The PDK used here is IHP SG13G2 with a modified .lib file: the timing, capacitance and power values were changed, while the .lef, .gds and wire RC files are unchanged. All results below are for the modified .lib, and differ from what the original PDK gives.

**src/rtl/instr_sequencer_pkg.sv**
```systemverilog
// Shared types and instruction field layout
// for the instruction sequencer.
package instr_sequencer_pkg;

  typedef enum logic [2:0] {
    S_IDLE,
    S_FETCH,
    S_DECODE,
    S_EXEC,
    S_WB,
    S_HALTED
  } state_t;

  localparam int OPC_HI   = 15;
  localparam int OPC_LO   = 13;
  localparam int HALT_BIT = 12;
  localparam int RA_HI    = 11;
  localparam int RA_LO    = 8;
  localparam int RB_HI    = 7;
  localparam int RB_LO    = 4;

  function automatic logic [3:0] ra_of(
    input logic [15:0] w
  );
    return w[RA_HI:RA_LO];
  endfunction

  function automatic logic [3:0] rb_of(
    input logic [15:0] w
  );
    return w[RB_HI:RB_LO];
  endfunction

endpackage

```
**src/rtl/reg_file16.sv**
```systemverilog
// 16x16 register file: two registered read
// ports, two write ports, port A wins a clash.
module reg_file16 (
  input  logic        clk,
  input  logic        rst_n,
  input  logic        rd_en,
  input  logic [3:0]  rd_a_idx,
  input  logic [3:0]  rd_b_idx,
  output logic [15:0] rd_a,
  output logic [15:0] rd_b,
  input  logic        we,
  input  logic [3:0]  wr_a_idx,
  input  logic [3:0]  wr_b_idx,
  input  logic [15:0] wr_a,
  input  logic [15:0] wr_b
);

  logic [15:0] mem [16];

  // storage; A written last so it overrides B
  always_ff @(posedge clk or negedge rst_n) begin
    if (!rst_n) begin
      for (int i = 0; i < 16; i++) begin
        mem[i] <= '0;
      end
    end else if (we) begin
      mem[wr_b_idx] <= wr_b;
      mem[wr_a_idx] <= wr_a;
    end
  end

  // synchronous read into operand latches
  always_ff @(posedge clk or negedge rst_n) begin
    if (!rst_n) begin
      rd_a <= '0;
      rd_b <= '0;
    end else if (rd_en) begin
      rd_a <= mem[rd_a_idx];
      rd_b <= mem[rd_b_idx];
    end
  end

endmodule

```
**src/rtl/instr_sequencer.sv**
```systemverilog
// Fetch/decode/writeback sequencer feeding a
// combinational execute unit, one instr in flight.
module instr_sequencer
  import instr_sequencer_pkg::*;
#(
  parameter int PC_W   = 8,
  parameter int DATA_W = 16
) (
  input  logic              clk,
  input  logic              rst_n,
  input  logic              start,
  input  logic [PC_W-1:0]   start_pc,
  output logic              imem_req,
  output logic [PC_W-1:0]   imem_addr,
  input  logic              imem_valid,
  input  logic [DATA_W-1:0] imem_data,
  output logic [DATA_W-1:0] exe_ra,
  output logic [DATA_W-1:0] exe_rb,
  output logic [DATA_W-1:0] exe_ins,
  output logic [2:0]        exe_znc_in,
  output logic [2:0]        exe_znc_mid,
  input  logic [DATA_W-1:0] exe_ra_out,
  input  logic [DATA_W-1:0] exe_rb_out,
  input  logic [2:0]        exe_znc_out,
  output logic              busy,
  output logic              halted,
  output logic [PC_W-1:0]   pc
);

  state_t            state;
  state_t            nxt;
  logic              armed;
  logic [DATA_W-1:0] ins;
  logic [2:0]        flags;
  logic [2:0]        flags_prev;
  logic              start_ok;
  logic              dec_go;
  logic              wb_go;

  assign start_ok = start & armed;
  assign dec_go   = (state == S_DECODE)
                  & ~ins[HALT_BIT];
  assign wb_go    = (state == S_WB);

  // armed blocks a start coinciding with reset release
  always_ff @(posedge clk or negedge rst_n) begin
    if (!rst_n) armed <= 1'b0;
    else        armed <= 1'b1;
  end

  // state register
  always_ff @(posedge clk or negedge rst_n) begin
    if (!rst_n) state <= S_IDLE;
    else        state <= nxt;
  end

  // next state and handshake outputs
  always_comb begin
    nxt      = state;
    imem_req = 1'b0;
    busy     = 1'b1;
    halted   = 1'b0;
    unique case (state)
      S_IDLE: begin
        busy = 1'b0;
        if (start_ok) nxt = S_FETCH;
      end
      S_FETCH: begin
        imem_req = 1'b1;
        if (imem_valid) nxt = S_DECODE;
      end
      S_DECODE: begin
        nxt = ins[HALT_BIT] ? S_HALTED : S_EXEC;
      end
      S_EXEC: nxt = S_WB;
      S_WB:   nxt = S_FETCH;
      S_HALTED: begin
        busy   = 1'b0;
        halted = 1'b1;
        if (start_ok) nxt = S_FETCH;
      end
      default: nxt = S_IDLE;
    endcase
  end

  assign imem_addr = pc;

  // pc load on start, advance on writeback
  always_ff @(posedge clk or negedge rst_n) begin
    if (!rst_n) begin
      pc <= '0;
    end else if (start_ok && !busy) begin
      pc <= start_pc;
    end else if (wb_go) begin
      pc <= pc + 1'b1;
    end
  end

  // instruction latch and flag registers
  always_ff @(posedge clk or negedge rst_n) begin
    if (!rst_n) begin
      ins        <= '0;
      flags      <= '0;
      flags_prev <= '0;
    end else begin
      if (state == S_FETCH && imem_valid) begin
        ins <= imem_data;
      end
      if (wb_go) begin
        flags_prev <= flags;
        flags      <= exe_znc_out;
      end
    end
  end

  // exe-side latches move only on DECODE->EXEC
  always_ff @(posedge clk or negedge rst_n) begin
    if (!rst_n) begin
      exe_ins     <= '0;
      exe_znc_in  <= '0;
      exe_znc_mid <= '0;
    end else if (dec_go) begin
      exe_ins     <= ins;
      exe_znc_in  <= flags;
      exe_znc_mid <= flags_prev;
    end
  end

  reg_file16 u_rf (
    .clk      (clk),
    .rst_n    (rst_n),
    .rd_en    (dec_go),
    .rd_a_idx (ra_of(ins)),
    .rd_b_idx (rb_of(ins)),
    .rd_a     (exe_ra),
    .rd_b     (exe_rb),
    .we       (wb_go),
    .wr_a_idx (ra_of(ins)),
    .wr_b_idx (rb_of(ins)),
    .wr_a     (exe_ra_out),
    .wr_b     (exe_rb_out)
  );

endmodule

```
**config.mk**
```make
export PLATFORM = ihp-sg13g2
export DESIGN_NAME = instr_sequencer
export DESIGN_NICKNAME = d
export VERILOG_FILES = /design/src/rtl/instr_sequencer_pkg.sv /design/src/rtl/reg_file16.sv /design/src/rtl/instr_sequencer.sv
export SDC_FILE = /design/constraint.sdc
export NUM_CORES = 1
export LEC_CHECK = 0
export ABC_AREA = 1
export BUFFER_PORTS_ARGS = -buffer_cell sg13g2_buf_2
export CAP_MARGIN = 20
export CORE_MARGIN = 22
export CORE_UTILIZATION = 50
export CTS_CLUSTER_SIZE = 7
export DETAILED_ROUTE_END_ITERATION = 6
export GPL_TIMING_DRIVEN = 0
export HOLD_SLACK_MARGIN = 0.12
export LIB_FILES = /design/modified/sg13g2_stdcell_typ_1p20V_25C.lib
export PLACE_DENSITY = 0.65
export SKIP_CTS_REPAIR_TIMING = 1
export SLEW_MARGIN = 5
export SYNTH_ARGS = -nofsm -noshare
export SYNTH_HDL_FRONTEND = slang
export SYNTH_SLANG_ARGS = --single-unit
```
**constraint.sdc**
```tcl
create_clock -name clk -period 2 [get_ports clk]
set_clock_uncertainty 0.2 [all_clocks]
set_input_delay 0 -clock clk [delete_from_list [all_inputs] [get_ports clk]]
set_output_delay 0 -clock clk [all_outputs]
set_load 0.01 [all_outputs]
```
**ihp-sg13g2_excerpts/config.mk**
```make
# Excerpt of ihp-sg13g2/config.mk
# The design's config.mk overrides what is set with ?=.
export DONT_USE_CELLS += \
sg13g2_lgcp_1 \
sg13g2_sighold \
sg13g2_slgcp_1 \
sg13g2_dfrbp_2
export IO_PLACER_V ?= Metal2
export IO_PLACER_H ?= Metal3
export CORE_MARGIN ?= 17.5
export PLACE_DENSITY ?= 0.65
export MIN_ROUTING_LAYER    ?= Metal2
export MAX_ROUTING_LAYER    ?= Metal5
```
**ihp-sg13g2_excerpts/tech.lef**
```lef
# Excerpt of ihp-sg13g2/lef/sg13g2_tech.lef
LAYER Metal2
  TYPE ROUTING ;
  DIRECTION VERTICAL ;
  PITCH 0.48 ;
  WIDTH 0.20 ;
END Metal2
LAYER Metal3
  TYPE ROUTING ;
  DIRECTION HORIZONTAL ;
  PITCH 0.42 ;
  WIDTH 0.20 ;
END Metal3
LAYER Metal4
  TYPE ROUTING ;
  DIRECTION VERTICAL ;
  PITCH 0.48 ;
  WIDTH 0.20 ;
END Metal4
LAYER Metal5
  TYPE ROUTING ;
  DIRECTION HORIZONTAL ;
  PITCH 0.42 ;
  WIDTH 0.20 ;
END Metal5
# Excerpt of ihp-sg13g2/lef/sg13g2_stdcell.lef
SITE CoreSite
  CLASS CORE ;
  SIZE 0.48 BY 3.78 ;
END CoreSite
```
**ihp-sg13g2_excerpts/setRC.tcl**
```tcl
# Excerpt of ihp-sg13g2/setRC.tcl
# Resistance in kohm and capacitance in pF, per um of wire. Final timing uses extracted values instead.
set_layer_rc -layer Metal2 -resistance 2.53519E-03 -capacitance 1.69121E-04
set_layer_rc -layer Metal3 -resistance 1.54329E-03 -capacitance 1.82832E-04
set_layer_rc -layer Metal4 -resistance 6.31424E-04 -capacitance 1.66454E-04
set_layer_rc -layer Metal5 -resistance 6.84051E-04 -capacitance 8.57431E-05
set_wire_rc -signal -resistance 2.07259E-03 -capacitance 1.73072E-04
set_wire_rc -clock -resistance 2.48603E-03 -capacitance 1.44812E-04
```
**ihp-sg13g2_excerpts/modified/cells.lib**
```liberty
/* Modified .lib (not the original IHP SG13G2 values) */
/* Excerpt of the modified library that the flow read. It holds, for a selection of cell families,
   the type with the most total area after synthesis (run 1). It also covers part of the worst setup
   path after layout (run 1). Some of that path's arcs have their delay table, with only the index
   points near the path's slews and loads. Further tables are examples, with their first few index
   points only. Everything else is left out. */
/* /design/modified/sg13g2_stdcell_typ_1p20V_25C.lib (modified) */
library (sg13g2_stdcell_typ_1p20V_25C) {
  delay_model : table_lookup;
  capacitive_load_unit (1,pf);
  leakage_power_unit : "1pW";
  time_unit : "1ns";
  voltage_unit : "1V";
  nom_voltage : 1.2;
  power_lut_template (POWER_7x7ds1) {
    variable_1 : input_transition_time;
    variable_2 : total_output_net_capacitance;
  }
  lu_table_template (TIMING_DELAY_7x7ds1) {
    variable_1 : input_net_transition;
    variable_2 : total_output_net_capacitance;
  }
  power_lut_template (passive_POWER_7x1ds1) {
    variable_1 : input_transition_time;
  }
  cell (sg13g2_a21oi_1) {
    area : 9.072;
    cell_leakage_power : 84.713;
    pin (Y) {
      direction : "output";
      function : "!((A1*A2)+B1)";
      timing () {
        related_pin : "A1";
        timing_sense : negative_unate;
        timing_type : combinational;
        cell_rise (TIMING_DELAY_7x7ds1) {
          index_1 ("0.0186, 0.0966");
          index_2 ("0.001, 0.0234, 0.039");
          values ( \
            "0.0544158, 0.207295, 0.311734", \
            "0.0842714, 0.244948, 0.349878" \
          );
        }
      }
    }
    pin (A1) {
      direction : "input";
      capacitance : 0.00367698;
    }
    pin (A2) {
      direction : "input";
      capacitance : 0.00372038;
    }
    pin (B1) {
      direction : "input";
      capacitance : 0.00351151;
    }
  }
  cell (sg13g2_buf_1) {
    area : 7.2576;
    pin (X) {
      direction : "output";
      function : "A";
      timing () {
        related_pin : "A";
        timing_sense : positive_unate;
        timing_type : combinational;
        cell_rise (TIMING_DELAY_7x7ds1) {
          index_1 ("0.0186, 0.0966, 0.174, 0.3294, 0.6408");
          index_2 ("0.0234, 0.039, 0.0648, 0.108, 0.18");
          values ( \
            "0.147603, 0.20338, 0.295448, 0.44924, 0.705559", \
            "0.191012, 0.24688, 0.338803, 0.492831, 0.749025", \
            "0.218597, 0.274359, 0.366437, 0.520259, 0.776841", \
            "0.259461, 0.315118, 0.40678, 0.560421, 0.816755", \
            "0.31873, 0.37391, 0.465455, 0.618525, 0.874696" \
          );
        }
      }
    }
    pin (A) {
      direction : "input";
      capacitance : 0.00269343;
    }
  }
  cell (sg13g2_buf_8) {
    area : 23.5872;
    cell_leakage_power : 935.132;
    pin (X) {
      direction : "output";
      function : "A";
    }
    pin (A) {
      direction : "input";
      capacitance : 0.0101933;
    }
  }
  cell (sg13g2_dfrbpq_1) {
    area : 48.9888;
    cell_leakage_power : 367.572;
    pin (Q) {
      direction : "output";
      function : "IQ";
      timing () {
        related_pin : "CLK";
        timing_sense : non_unate;
        timing_type : rising_edge;
        cell_rise (TIMING_DELAY_7x7ds1) {
          index_1 ("0.0186, 0.0966, 0.174");
          index_2 ("0.001, 0.0234");
          values ( \
            "0.181322, 0.257005", \
            "0.224904, 0.301254", \
            "0.25468, 0.33089" \
          );
        }
      }
    }
    pin (CLK) {
      direction : "input";
      capacitance : 0.00315744;
      internal_power () {
        rise_power (passive_POWER_7x1ds1) {
          index_1 ("0.0186, 0.0966, 0.174");
          values ( \
            "0.0108259, 0.0104473, 0.0104732" \
          );
        }
      }
    }
    pin (D) {
      direction : "input";
      capacitance : 0.00161837;
    }
    pin (RESET_B) {
      direction : "input";
      capacitance : 0.00579879;
    }
    ff (IQ,IQN) {
      clear : "RESET_B'";
      clocked_on : "CLK";
      next_state : "D";
    }
  }
  cell (sg13g2_dlygate4sd3_1) {
    area : 16.3296;
    pin (X) {
      direction : "output";
      function : "A";
      timing () {
        related_pin : "A";
        timing_sense : positive_unate;
        timing_type : combinational;
        cell_rise (TIMING_DELAY_7x7ds1) {
          index_1 ("0.0966, 0.174");
          index_2 ("0.0234, 0.039, 0.0648");
          values ( \
            "0.593422, 0.650717, 0.743692", \
            "0.631722, 0.689267, 0.78193" \
          );
        }
      }
    }
    pin (A) {
      direction : "input";
      capacitance : 0.00178708;
    }
  }
  cell (sg13g2_inv_1) {
    area : 5.4432;
    cell_leakage_power : 84.4243;
    pin (Y) {
      direction : "output";
      function : "!(A)";
      timing () {
        related_pin : "A";
        timing_sense : negative_unate;
        timing_type : combinational;
        cell_rise (TIMING_DELAY_7x7ds1) {
          index_1 ("0.0186, 0.0966, 0.174");
          index_2 ("0.001, 0.0234, 0.039");
          values ( \
            "0.0304358, 0.125647, 0.189643", \
            "0.0589534, 0.188521, 0.255066", \
            "0.0731998, 0.238324, 0.312631" \
          );
        }
      }
    }
    pin (A) {
      direction : "input";
      capacitance : 0.00306817;
    }
  }
  cell (sg13g2_mux2_1) {
    area : 18.144;
    cell_leakage_power : 270.973;
    pin (X) {
      direction : "output";
      function : "(!S*A0)+(S*A1)";
      timing () {
        related_pin : "A0";
        timing_sense : positive_unate;
        timing_type : combinational;
        cell_rise (TIMING_DELAY_7x7ds1) {
          index_1 ("0.0186, 0.0966, 0.174");
          index_2 ("0.001, 0.0234");
          values ( \
            "0.122865, 0.232691", \
            "0.178094, 0.288438", \
            "0.215678, 0.327411" \
          );
        }
      }
    }
    pin (A0) {
      direction : "input";
      capacitance : 0.00383716;
    }
    pin (A1) {
      direction : "input";
      capacitance : 0.00398076;
    }
    pin (S) {
      direction : "input";
      capacitance : 0.00696943;
    }
  }
  cell (sg13g2_nand2_1) {
    area : 7.2576;
    cell_leakage_power : 118.619;
    pin (Y) {
      direction : "output";
      function : "!(A*B)";
      timing () {
        related_pin : "A";
        timing_sense : negative_unate;
        timing_type : combinational;
        cell_rise (TIMING_DELAY_7x7ds1) {
          index_1 ("0.0186, 0.0966, 0.174");
          index_2 ("0.001, 0.0234");
          values ( \
            "0.0272616, 0.104232", \
            "0.0524467, 0.155416", \
            "0.0650152, 0.19597" \
          );
        }
      }
      internal_power () {
        related_pin : "B";
        rise_power (POWER_7x7ds1) {
          index_1 ("0.0186, 0.0966");
          index_2 ("0.001, 0.0234, 0.039");
          values ( \
            "0.0017647, 0.00189817, 0.00187584", \
            "0.00162669, 0.00177502, 0.00177972" \
          );
        }
      }
    }
    pin (A) {
      direction : "input";
      capacitance : 0.00337654;
    }
    pin (B) {
      direction : "input";
      capacitance : 0.0034844;
    }
  }
  cell (sg13g2_nor2_1) {
    area : 7.2576;
    cell_leakage_power : 106.971;
    pin (Y) {
      direction : "output";
      function : "!(A+B)";
      timing () {
        related_pin : "A";
        timing_sense : negative_unate;
        timing_type : combinational;
        cell_rise (TIMING_DELAY_7x7ds1) {
          index_1 ("0.0186, 0.0966, 0.174");
          index_2 ("0.001, 0.0234");
          values ( \
            "0.0511764, 0.210959", \
            "0.0800449, 0.248929", \
            "0.095731, 0.282059" \
          );
        }
      }
      internal_power () {
        related_pin : "B";
        rise_power (POWER_7x7ds1) {
          index_1 ("0.0186, 0.0966");
          index_2 ("0.001, 0.0234");
          values ( \
            "0.00210409, 0.00249764", \
            "0.00202551, 0.00225905" \
          );
        }
      }
    }
    pin (A) {
      direction : "input";
      capacitance : 0.00301027;
    }
    pin (B) {
      direction : "input";
      capacitance : 0.00288987;
    }
  }
  cell (sg13g2_o21ai_1) {
    area : 9.072;
    cell_leakage_power : 184.894;
    pin (Y) {
      direction : "output";
      function : "!((A1+A2)*B1)";
      timing () {
        related_pin : "A1";
        timing_sense : negative_unate;
        timing_type : combinational;
        cell_fall (TIMING_DELAY_7x7ds1) {
          index_1 ("0.6408, 1.263");
          index_2 ("0.001, 0.0234");
          values ( \
            "0.218771, 0.522248", \
            "0.265112, 0.688678" \
          );
        }
      }
      timing () {
        related_pin : "A2";
        timing_sense : negative_unate;
        timing_type : combinational;
        cell_rise (TIMING_DELAY_7x7ds1) {
          index_1 ("0.0966, 0.174, 0.3294, 0.6408");
          index_2 ("0.001, 0.0234");
          values ( \
            "0.139757, 0.400667", \
            "0.172582, 0.456004", \
            "0.219938, 0.558872", \
            "0.289832, 0.723111" \
          );
        }
      }
    }
    pin (A1) {
      direction : "input";
      capacitance : 0.0043493;
    }
    pin (A2) {
      direction : "input";
      capacitance : 0.00430937;
    }
    pin (B1) {
      direction : "input";
      capacitance : 0.00414042;
    }
  }
  cell (sg13g2_tiehi) {
    area : 7.2576;
    cell_leakage_power : 78.3892;
    pin (L_HI) {
      direction : "output";
      function : "1";
    }
  }
}
```
The following results are with the modified .lib, not the original.
== Cells and area after synthesis (run 1), for the excerpt's cell types ==
Instances and area
  dfrbpq_1: count 344, total area 16852.1 µm²
  nand2_1: count 709, total area 5145.6 µm²
  nor2_1: count 481, total area 3490.9 µm²
  a21oi_1: count 331, total area 3002.8 µm²
  o21ai_1: count 169, total area 1533.2 µm²
  buf_8: count 38, total area 896.3 µm²
  buf_1: count 85, total area 616.9 µm²
  inv_1: count 105, total area 571.5 µm²
  mux2_1: count 6, total area 108.9 µm²
  tiehi: count 1, total area 7.3 µm²
  other types (18): count 827, total area 8331.8 µm²
  all cells: count 3096, total area 40557.4 µm²

== Slew, load and delay along the final worst setup path (run 1) ==
With extracted wires. A load is pins plus wire; the timer also models wire resistance, so a delay can differ from the table's value at that load.
Start of the path
  path kind: input -> register
  input arrival: 0.0000 ns
Arc by arc
  buf_1: arc A to X, edge in and out rise to rise, input wire delay 0.0000 ns, input transition 0.0001 ns, fanout 2, load capacitance 0.0239 pF, cell delay 0.1388 ns, arrival at the output 0.1388 ns
  dlygate4sd3_1: arc A to X, edge in and out rise to rise, input wire delay 0.0007 ns, input transition 0.1324 ns, fanout 3, load capacitance 0.0425 pF, cell delay 0.6809 ns, arrival at the output 0.8204 ns
  buf_1: arc A to X, edge in and out rise to rise, input wire delay 0.0004 ns, input transition 0.2351 ns, fanout 3, load capacitance 0.0646 pF, cell delay 0.3801 ns, arrival at the output 1.2010 ns
  buf_1: arc A to X, edge in and out rise to rise, input wire delay 0.0004 ns, input transition 0.3422 ns, fanout 8, load capacitance 0.1395 pF, cell delay 0.6710 ns, arrival at the output 1.8724 ns
  o21ai_1: arc A1 to Y, edge in and out rise to fall, input wire delay 0.0003 ns, input transition 0.7273 ns, fanout 1, load capacitance 0.0063 pF, cell delay 0.3016 ns, arrival at the output 2.1742 ns
  o21ai_1: arc A2 to Y, edge in and out fall to rise, input wire delay 0.0000 ns, input transition 0.2173 ns, fanout 1, load capacitance 0.0032 pF, cell delay 0.2150 ns, arrival at the output 2.3892 ns
At the end point
  arrival time: 2.3893 ns
  required time: 2.0459 ns
  slack: -0.3433 ns

The following results are with the modified .lib, not the original.
==> flow_summary.yaml, run 1 <==
routing:
  dr.pass1.iters: 5
  vias: 28100
  wl_metal2_mm: 61.5
  wl_per_cell_um: 45.6
  drc_errors: 0
  wl_metal3_mm: 74.3
  drt_wl_total_mm: 175
  wl_metal4_mm: 33.4
  drt_iter0_drc: 3631
  viasPerCell: 7.33
  drtAntennaViolNets: 0
pwr:
  power_frac_seq_pct: 33.5
  pwr-share-clk_pct: 21.0
  internal-power_uw: 27200
  combPwrFrac_pct: 45.5
  switching_share_pct: 36.1
  ir_worst_vdd_mv: 24.8
  leakagePower_uw: 2.70
  p_sw_uw: 15300
  finalPower_uw: 42500
  powerDensity_nw_per_um2: 768
floorplan:
  dieArea_um2: 108000
  die_w_um: 329
  io_pins: 136
  design.core.area_um2: 80700
  taps: 0
  dieHeight_um: 329
  rows: 75
  initial_core_util_pct: 50.3
global_route:
  grt_pass1_vias: 23700
  grt_pass1_wl_mm: 216
  grt_max_degree: 9
  antenna_found_initial: 1
  globalRouteOverflowTotal: 0
  track_usage_pct: 19.0
logic_synthesis:
  synth_top_area_cell: "dfrbpq_1"
  synth.area.top_cells: "dfrbpq_1 (42%), nand2_1 (13%), nor2_1 (8.6%)"
  synth_comb_area_leader: "simple AND/OR/NAND/NOR gates"
  synth_nets: 3159
  synthesis.area_um2: 40600
  ys_warn_count: 1
  synth_compound_area_share_pct: 14.7
  yosysUniqueCellTypes: 28
  synth_xor_area_share_pct: 0
  ys_seq_area_share_pct: 41.6
  synth_top_area_share_pct: 41.6
  syn_area_per_cell_um2: 13.1
  ys_seq_elements: 344
  synth_cells: 3096
  synth-simple-area-share_pct: 33.0
  muxShareOfSynthArea_pct: 0.268
timing:
  tightest_slew_ns: 0.919
  clock.fmax_mhz: 427
  drv_fanout: 0
  worst_slew_margin_rel_pct: 63.3
  hold_viol: 0
  rsz0062_at_grt: "yes"
  min_period_over_period_pct: 117
  slew_viol_final: 0
  whs_ns: 0.120
  post-route-min-period_ns: 2.34
  setup_ws_ns: -0.343
  setup_violations: 240
place:
  dp_slack_ns: -1.48
  numPortBuffers: 111
  dp_cells: 3508
  place_hpwl_mm: 128
  gp_congestion: 0.708
finish:
  nets: 3886
  area_delta_synth_final_pct: 36.5
  final_common_cell: "nand2_1"
  stdcell_count: 3830
  drive_gt1_share_pct: 25.3
  final_cell_mix: "nand2_1 (612), nor2_1 (359), buf_1 (340)"
worst_setup_path:
  worstSetupPathType: "input pin to register"
  cp-end-kind: "register"
  arrival_ns: 2.39
  cp_data_required_time_ns: 2.05
  start_kind: "input pin"
  worstPathMaxFanout: 8
cts:
  clock_path_buffers: 3
  cts_sinks: 344
  clk_pin_slew_ns: 0.03
  clk_latency_ns: 0.43
  cts_tree: "built"
  cts_max_level: 3
  cts_made_buffers: 59
  clockRootBuffer: "buf_16"
min_path:
  hp-class: "input pin to register"
run_status:
  status: "finished with violations"
  violations: "setup timing"
job:
  drv_cap: 0
[synth_stat cells]
library cell  count
nand2_1         709
dfrbpq_1        344
buf_1            85
mux2_1            6
nor4_1            1
nor3_1          104
buf_2            98
nand2b_1         37
a21o_1           22
buf_8            38
tiehi             1
nand2_2          20
inv_2            11
a21oi_1         331
nor3_2            2
o21ai_1         169
inv_4             9
a21oi_2          10
nor2_2            8
a22oi_1          93
buf_4            53
nand4_1           3
inv_8            15
nor2_1          481
nor2b_1         118
inv_1           105
buf_16            1
nand3_1         222
[power by group through the flow]
stage	clock, uW	combinational, uW	sequential (uW)
final	8950	19300	14300
after global routing	9130	20000	14400
after CTS	8870	13900	14000
after detailed placement	0	13900	14100
after global placement	0	12800	14300
after floorplan	0	8410	13400
[cells by family (layout without fill, tap and decap cells)]
family / Yosys count / count (layout)
AND/OR/NAND/NOR: 1705 / 1705
AO/OA/AOI/OAI: 625 / 625
buffers and inverters: 415 / 1148
flip-flops: 344 / 344
multiplexers: 6 / 6
other: 1 / 2
[flip-flops by register name (all words and copies together), names as in the netlist]
| register | flops |
|---|---|
| flags_prev | 3 |
| state | 3 |
| exe_znc_in | 3 |
| armed | 1 |
| exe_ins | 16 |
| flags | 3 |
| imem_addr | 8 |
| exe_znc_mid | 3 |
| ins | 16 |
| u_rf.rd_b | 16 |
| u_rf.mem | 256 |
| u_rf.rd_a | 16 |
[layout make-up]
type,count,area (um^2)
diodes,1,5.44
plain buffers,268,4280
clock buffers,67,3000
fillers,3876,25300
inverters,140,1090
multi-input cells,2336,20700
flip-flops and latches,344,16900
tie cells,1,7.26
repair buffers,673,9430
[stage by stage]
step,area [um^2],util (%),setup TNS (ns)
4_1_cts,46800,57.9,-248.64
6_report,55400,68.6,-31.93
2_1_floorplan,40600,-,0
5_1_grt,55400,68.6,-49.27
3_5_place_dp,43800,54.2,-269.32
3_3_place_gp,41600,51.5,-1580.95
[critical path, stage by stage]
cell           delay, ns
buf_1               0.14
dlygate4sd3_1       0.68
buf_1               0.38
buf_1               0.67
o21ai_1             0.30
o21ai_1             0.21
[per-layer routing]
layer	vias to the layer above	global-route usage (%)	share of wire, %
Metal1	11900	-	-
Metal5	-	1.36	3.1
Metal2	12800	39.1	35
Metal3	2913	30.6	43
Metal4	449	6.44	19
[final timing paths]
check	startpoint	endpoint	slack [ns]	cells past startpoint
worst max-delay path	exe_ra_out[0]	u_rf.mem[80]$_DFFE_PN0P_	-0.34	6
worst min-delay path	exe_rb_out[4]	u_rf.mem[164]$_DFFE_PN0P_	0.12	5
worst max register to register	ins[9]$_DFFE_PN0P_	u_rf.rd_a[0]$_DFFE_PN0P_	-0.29	15
worst min register to register	exe_ins[12]$_DFFE_PN0P_	exe_ins[12]$_DFFE_PN0P_	0.13	1
max in group asynchronous	rst_n	u_rf.mem[76]$_DFFE_PN0P_	0.03	7
min in group asynchronous	rst_n	u_rf.rd_a[1]$_DFFE_PN0P_	0.27	3
Power figures use the tool's default switching activity.
==> run 2, diff against run 1 <==
- ABC_AREA: 1 -> not set
- CORE_ASPECT_RATIO: not set -> 0.5
The following results are with the modified .lib, not the original.
==> run 2 against run 1 <==
Compared with the run above:
- the flow still finishes with violations (setup timing)
- cell count is 28% lower
- utilization grew 0.91 points
- global-route usage down 2.8 points
- critical path type is now register to register
- largest cell class unchanged
- highest routed layer unchanged
==> flow_summary.yaml, run 2 <==
finish:
  ff_latch_area_um2: 16900
  multiInputGateArea_um2: 18000
  final_core_util_pct: 69.5
  num_antenna_cells: 0
  final_common_cell: "dfrbpq_1"
  final_cell_mix: "dfrbpq_1 (337), buf_1 (313), mux2_1 (292)"
  drive_gt1_share_pct: 27.0
  nets: 2800
  fillerInstances: 3061
  stdcell_count: 2743
  top_register: "u_rf.mem"
  largest_reg_flops: 256
  area_delta_synth_final_pct: 37.1
global_route:
  globalRouteOverflowTotal: 0
  grt_pass1_vias: 19100
  grt_pass1_wl_mm: 181
  antenna_found_initial: 0
  grt_max_degree: 9
  track_usage_pct: 16.3
logic_synthesis:
  synth_top_area_cell: "dfrbpq_1"
  synth_cells: 2037
  ys_seq_area_share_pct: 44.1
  yosysUniqueCellTypes: 35
  synth_top_cells_by_count: "dfrbpq_1 (344), mux2_1 (297), o21ai_1 (243), nand2_1 (238), a22oi_1 (199)"
  synth_top_area_share_pct: 44.1
  muxShareOfSynthArea_pct: 20.8
  yosys_most_used_dff: "dfrbpq_1"
  synthesis.area_um2: 38200
  synth_xor_area_share_pct: 0.0760
  ys_seq_elements: 344
  synth-simple-area-share_pct: 11.2
  synth.area.top_cells: "dfrbpq_1 (44%), mux2_1 (14%), mux4_1 (6.7%)"
  synth_nets: 2100
  synth_compound_area_share_pct: 13.5
  ys_warn_count: 1
  synth_comb_area_leader: "multiplexers"
  synth_most_common_cell: "dfrbpq_1"
  syn_area_per_cell_um2: 18.8
routing:
  drt_iter0_drc: 2535
  wl_per_cell_um: 53.3
  drc_errors: 0
  wl_metal4_mm: 15.3
  drtAntennaViolNets: 0
  wl_metal3_mm: 71.7
  wl_metal2_mm: 54.1
  vias: 21700
  dr.pass1.iters: 5
  viasPerCell: 7.90
  drt_wl_total_mm: 146
pwr:
  leakagePower_uw: 2.63
  internal-power_uw: 31500
  combPwrFrac_pct: 48.0
  pwr-share-clk_pct: 19.3
  power_frac_seq_pct: 32.7
  switching_share_pct: 32.3
  p_sw_uw: 15000
  finalPower_uw: 46600
  powerDensity_nw_per_um2: 889
  ir_worst_vdd_mv: 35.5
timing:
  clock.fmax_mhz: 368
  drv_fanout: 0
  tightest_slew_ns: 0.597
  setup_ws_ns: -0.721
  setup_violations: 289
  post-route-min-period_ns: 2.72
  hold_viol: 0
  min_period_over_period_pct: 136
  whs_ns: 0.148
  worst_slew_margin_rel_pct: 76.2
  rsz0062_at_grt: "yes"
  slew_viol_final: 0
  tns_ns: -56.70
cts:
  cts_tree: "built"
  cts_max_level: 3
  clockRootBuffer: "buf_16"
  clk_pin_slew_ns: 0.03
  clk_latency_ns: 0.43
  clock_path_buffers: 3
  cts_made_buffers: 59
  cts_sinks: 344
floorplan:
  die_w_um: 435
  initial_core_util_pct: 50.7
  taps: 0
  design.core.area_um2: 75300
  dieHeight_um: 239
  rows: 51
  io_pins: 136
  dieArea_um2: 104000
worst_setup_path:
  worstPathMaxFanout: 8
  arrival_ns: 2.79
  start_kind: "register"
  slowest_delay_ns: 0.41
  crit_top_cell: "buf_16"
  cpMaxStageDelayCell: "mux4_1"
  path_buf_inv: 5
  cp_data_required_time_ns: 2.07
  worstSetupPathType: "register to register"
  cp_top_family: "multiplexers"
  cp-end-kind: "register"
  path_cells: "buf_8 > buf_16 > buf_16 > buf_16 > buf_16 > mux4_1 > mux2_1 > nand2b_1 > nand4_1 > mux2_1"
min_path:
  hp-class: "register to register"
place:
  gp_congestion: 0.574
  numPortBuffers: 103
  dp_cells: 2386
  place_hpwl_mm: 105
run_status:
  status: "finished with violations"
  violations: "setup timing"
job:
  drv_cap: 0
[run 2: area by class of cell]
class / instances / area share [%]
Multi-Input combinational cell: 1395 / 34.4
Buffer: 261 / 8.82
Sequential cell: 344 / 32.2
Clock buffer: 67 / 5.73
Tie cell: 1 / 0.0139
Inverter: 23 / 0.239
Timing Repair Buffer: 652 / 18.6
[run 2: per-layer routing]
metal,track usage [%],share of wire [%],vias up
Metal1,-,-,9095
Metal5,1.99,3.5,-
Metal3,31.2,49,1960
Metal4,1.76,10,227
Metal2,29.8,37,10400
[run 2: kinds of logic after synthesis]
kind of cell | after synthesis
AND/OR/NAND/NOR | 503
XOR/XNOR | 2
buffers and inverters | 297
multiplexers | 364
AO/OA/AOI/OAI | 526
other | 1
flip-flops | 344
[run 2: path summary, 6_finish.rpt]
| path | endpoint | slack [ns] | cells after the start | startpoint |
|---|---|---|---|---|
| min in group asynchronous | flags_prev[1]$_DFFE_PN0P_ | 0.36 | 3 | rst_n |
| hold reg to reg | exe_ins[12]$_DFFE_PN0P_ | 0.15 | 1 | exe_ins[12]$_DFFE_PN0P_ |
| setup / recovery | u_rf.rd_a[3]$_DFFE_PN0P_ | -0.72 | 10 | ins[8]$_DFFE_PN0P_ |
| max in group asynchronous | u_rf.mem[128]$_DFFE_PN0P_ | 0.04 | 5 | rst_n |
| hold / removal | exe_ins[12]$_DFFE_PN0P_ | 0.15 | 1 | exe_ins[12]$_DFFE_PN0P_ |
| setup reg to reg | u_rf.rd_a[3]$_DFFE_PN0P_ | -0.72 | 10 | ins[8]$_DFFE_PN0P_ |
[run 2: worst reg2reg max path: stages (launching register included)]
cell	delay (ns)
dfrbpq_2	0.22
buf_8	0.11
buf_16	0.10
buf_16	0.11
buf_16	0.11
buf_16	0.11
mux4_1	0.41
mux2_1	0.35
nand2b_1	0.22
nand4_1	0.34
mux2_1	0.29
[run 2: through the flow]
step	area (um^2)	worst slack [ns]
detailed placement	40900	-2.99
global placement	39100	-4.98
CTS	43900	-2.99
finish	52400	-0.721
global route	52400	-0.772
floorplan	38200	0.131
[run 2: power groups by stage]
stage	Sequential, uW	Clock, uW	Combinational, uW
5_1_grt	15400	9150	22800
3_3_place_gp	15200	0	15100
4_1_cts	15000	8880	16400
3_5_place_dp	15000	0	16300
6_report	15200	9000	22300
2_1_floorplan	14600	0	10700
==> run 3, diff against run 2 <==
- PLACE_DENSITY: 0.65 -> 0.68
- clock period: 2 -> 2.36 ns (I/O delays scaled with it)
The following results are with the modified .lib, not the original.
==> run 3 against run 2 <==
Compared with the run above:
- the run still ends with setup timing unresolved
- sequential power down 16%
- critical endpoint unchanged
- cell count decreased by 4.2%
- total power shrank 21%
- sequential share of layout area grew 2.8 points
- critical path type unchanged
- largest power group unchanged
==> flow_summary.yaml, run 3 (synthesized netlist as in run 2, its figures left out) <==
routing:
  drt_iter0_drc: 2473
  wl_per_cell_um: 51.6
  drc_errors: 0
  drt_wl_total_mm: 136
  dr.pass1.iters: 6
  vias: 20300
  viasPerCell: 7.72
  drtAntennaViolNets: 0
cts:
  clock_path_buffers: 3
  cts_tree: "built"
  cts_max_level: 3
  cts_made_buffers: 59
  clockRootBuffer: "buf_16"
  cts_sinks: 344
  clk_latency_ns: 0.43
  clk_pin_slew_ns: 0.03
place:
  gp_congestion: 0.573
  place_hpwl_mm: 103
  numPortBuffers: 103
finish:
  final_core_util_pct: 64.0
  area_delta_synth_final_pct: 26.2
  final_common_cell: "dfrbpq_1"
  largest_reg_flops: 256
  num_antenna_cells: 0
  drive_gt1_share_pct: 22.9
  nets: 2684
  top_register: "u_rf.mem"
  final_cell_mix: "dfrbpq_1 (341), mux2_1 (292), buf_1 (244)"
worst_setup_path:
  start_kind: "register"
  cp.depth: 11
  path_buf_inv: 7
  arrival_ns: 2.71
  slowest_delay_ns: 0.40
  worstPathMaxFanout: 8
  startpoint: "ins[8]$_DFFE_PN0P_"
  cp-end-kind: "register"
  crit_top_cell: "buf_8"
  r2r-start: "ins[8]$_DFFE_PN0P_"
  cpMaxStageDelayCell: "nand4_1"
  cp_data_required_time_ns: 2.43
  reg2regPathDepth: 11
  path_cells: "buf_8 > buf_16 > buf_16 > buf_16 > buf_8 > buf_8 > buf_8 > mux2_1 > a22oi_1 > nand4_1 > mux2_1"
  cp_top_family: "buffers and inverters"
  worstSetupPathType: "register to register"
global_route:
  grt_pass1_vias: 19200
  globalRouteOverflowTotal: 0
  grt_max_degree: 9
  antenna_found_initial: 0
  grt_pass1_wl_mm: 178
  track_usage_pct: 15.9
floorplan:
  rows: 51
  dieHeight_um: 239
  initial_core_util_pct: 50.7
  die_w_um: 435
  design.core.area_um2: 75300
  io_pins: 136
  taps: 0
  dieArea_um2: 104000
timing:
  setup_violations: 19
  setup_ws_ns: -0.287
  slew_viol_final: 0
  hold_viol: 0
  rsz0062_at_grt: "yes"
  worst_slew_margin_rel_pct: 80.1
  drv_fanout: 0
  post-route-min-period_ns: 2.65
  clock.fmax_mhz: 378
  tightest_slew_ns: 0.498
  min_period_over_period_pct: 112
min_path:
  holdPathStages: 1
  hp-start: "exe_ins[12]$_DFFE_PN0P_"
  hp-class: "register to register"
pwr:
  powerDensity_nw_per_um2: 760
  finalPower_uw: 36700
  ir_worst_vdd_mv: 14.6
  leakagePower_uw: 2.78
run_status:
  violations: "setup timing"
  status: "finished with violations"
job:
  drv_cap: 0
[run 3: power breakdown]
part           total [uW]  switching (uW)  internal, uW
Sequential          12800            1630         11200
Combinational       16300            7940          8320
Clock                7610            2260          5350
Total               36700           11800         24800
[run 3: worst paths after layout]
check / to / slack, ns
hold reg to reg: exe_ins[12]$_DFFE_PN0P_ / 0.14
setup reg to reg: u_rf.rd_a[3]$_DFFE_PN0P_ / -0.29
min in group asynchronous: u_rf.mem[191]$_DFFE_PN0P_ / 0.31
hold / removal: exe_ins[12]$_DFFE_PN0P_ / 0.14
setup / recovery: u_rf.rd_a[3]$_DFFE_PN0P_ / -0.29
max in group asynchronous: u_rf.mem[18]$_DFFE_PN0P_ / 0.61
[run 3: per-stage QoR]
step	cell area [um^2]	setup TNS, ns	cells	hold WS, ns	worst slack, ns
after floorplan	38200	0	2037	-0.0875	0.491
after global placement	39100	-1444.51	2140	0.0306	-4.55
after detailed placement	40900	-206.91	2385	0.0361	-2.57
after CTS	43900	-207.59	2452	-0.449	-2.61
after global routing	48200	-3.92	2627	0.174	-0.304
final	48200	-1.60	2627	0.145	-0.287
[run 3: final cells by class]
class / count / area (um^2)
Fill cell: 3480 / 27100
Multi-Input combinational cell: 1395 / 17700
Sequential cell: 344 / 16900
Timing Repair Buffer: 524 / 6450
Buffer: 273 / 4120
Clock buffer: 67 / 3000
Inverter: 23 / 125
Tie cell: 1 / 7.26
[run 3: routing by layer]
metal	track usage, %	wire length [um]
Metal5	2.16	5760
Metal4	1.43	12600
Metal3	29.7	67100
Metal2	30.2	50100
[run 3: worst register-to-register path: stages (launching register included)]
cell and delay [ns]:
dfrbpq_2 0.24, buf_8 0.13, buf_16 0.10, buf_16 0.11, buf_16 0.10, buf_8 0.14, buf_8 0.15, buf_8 0.15
mux2_1 0.30, a22oi_1 0.13, nand4_1 0.40, mux2_1 0.32
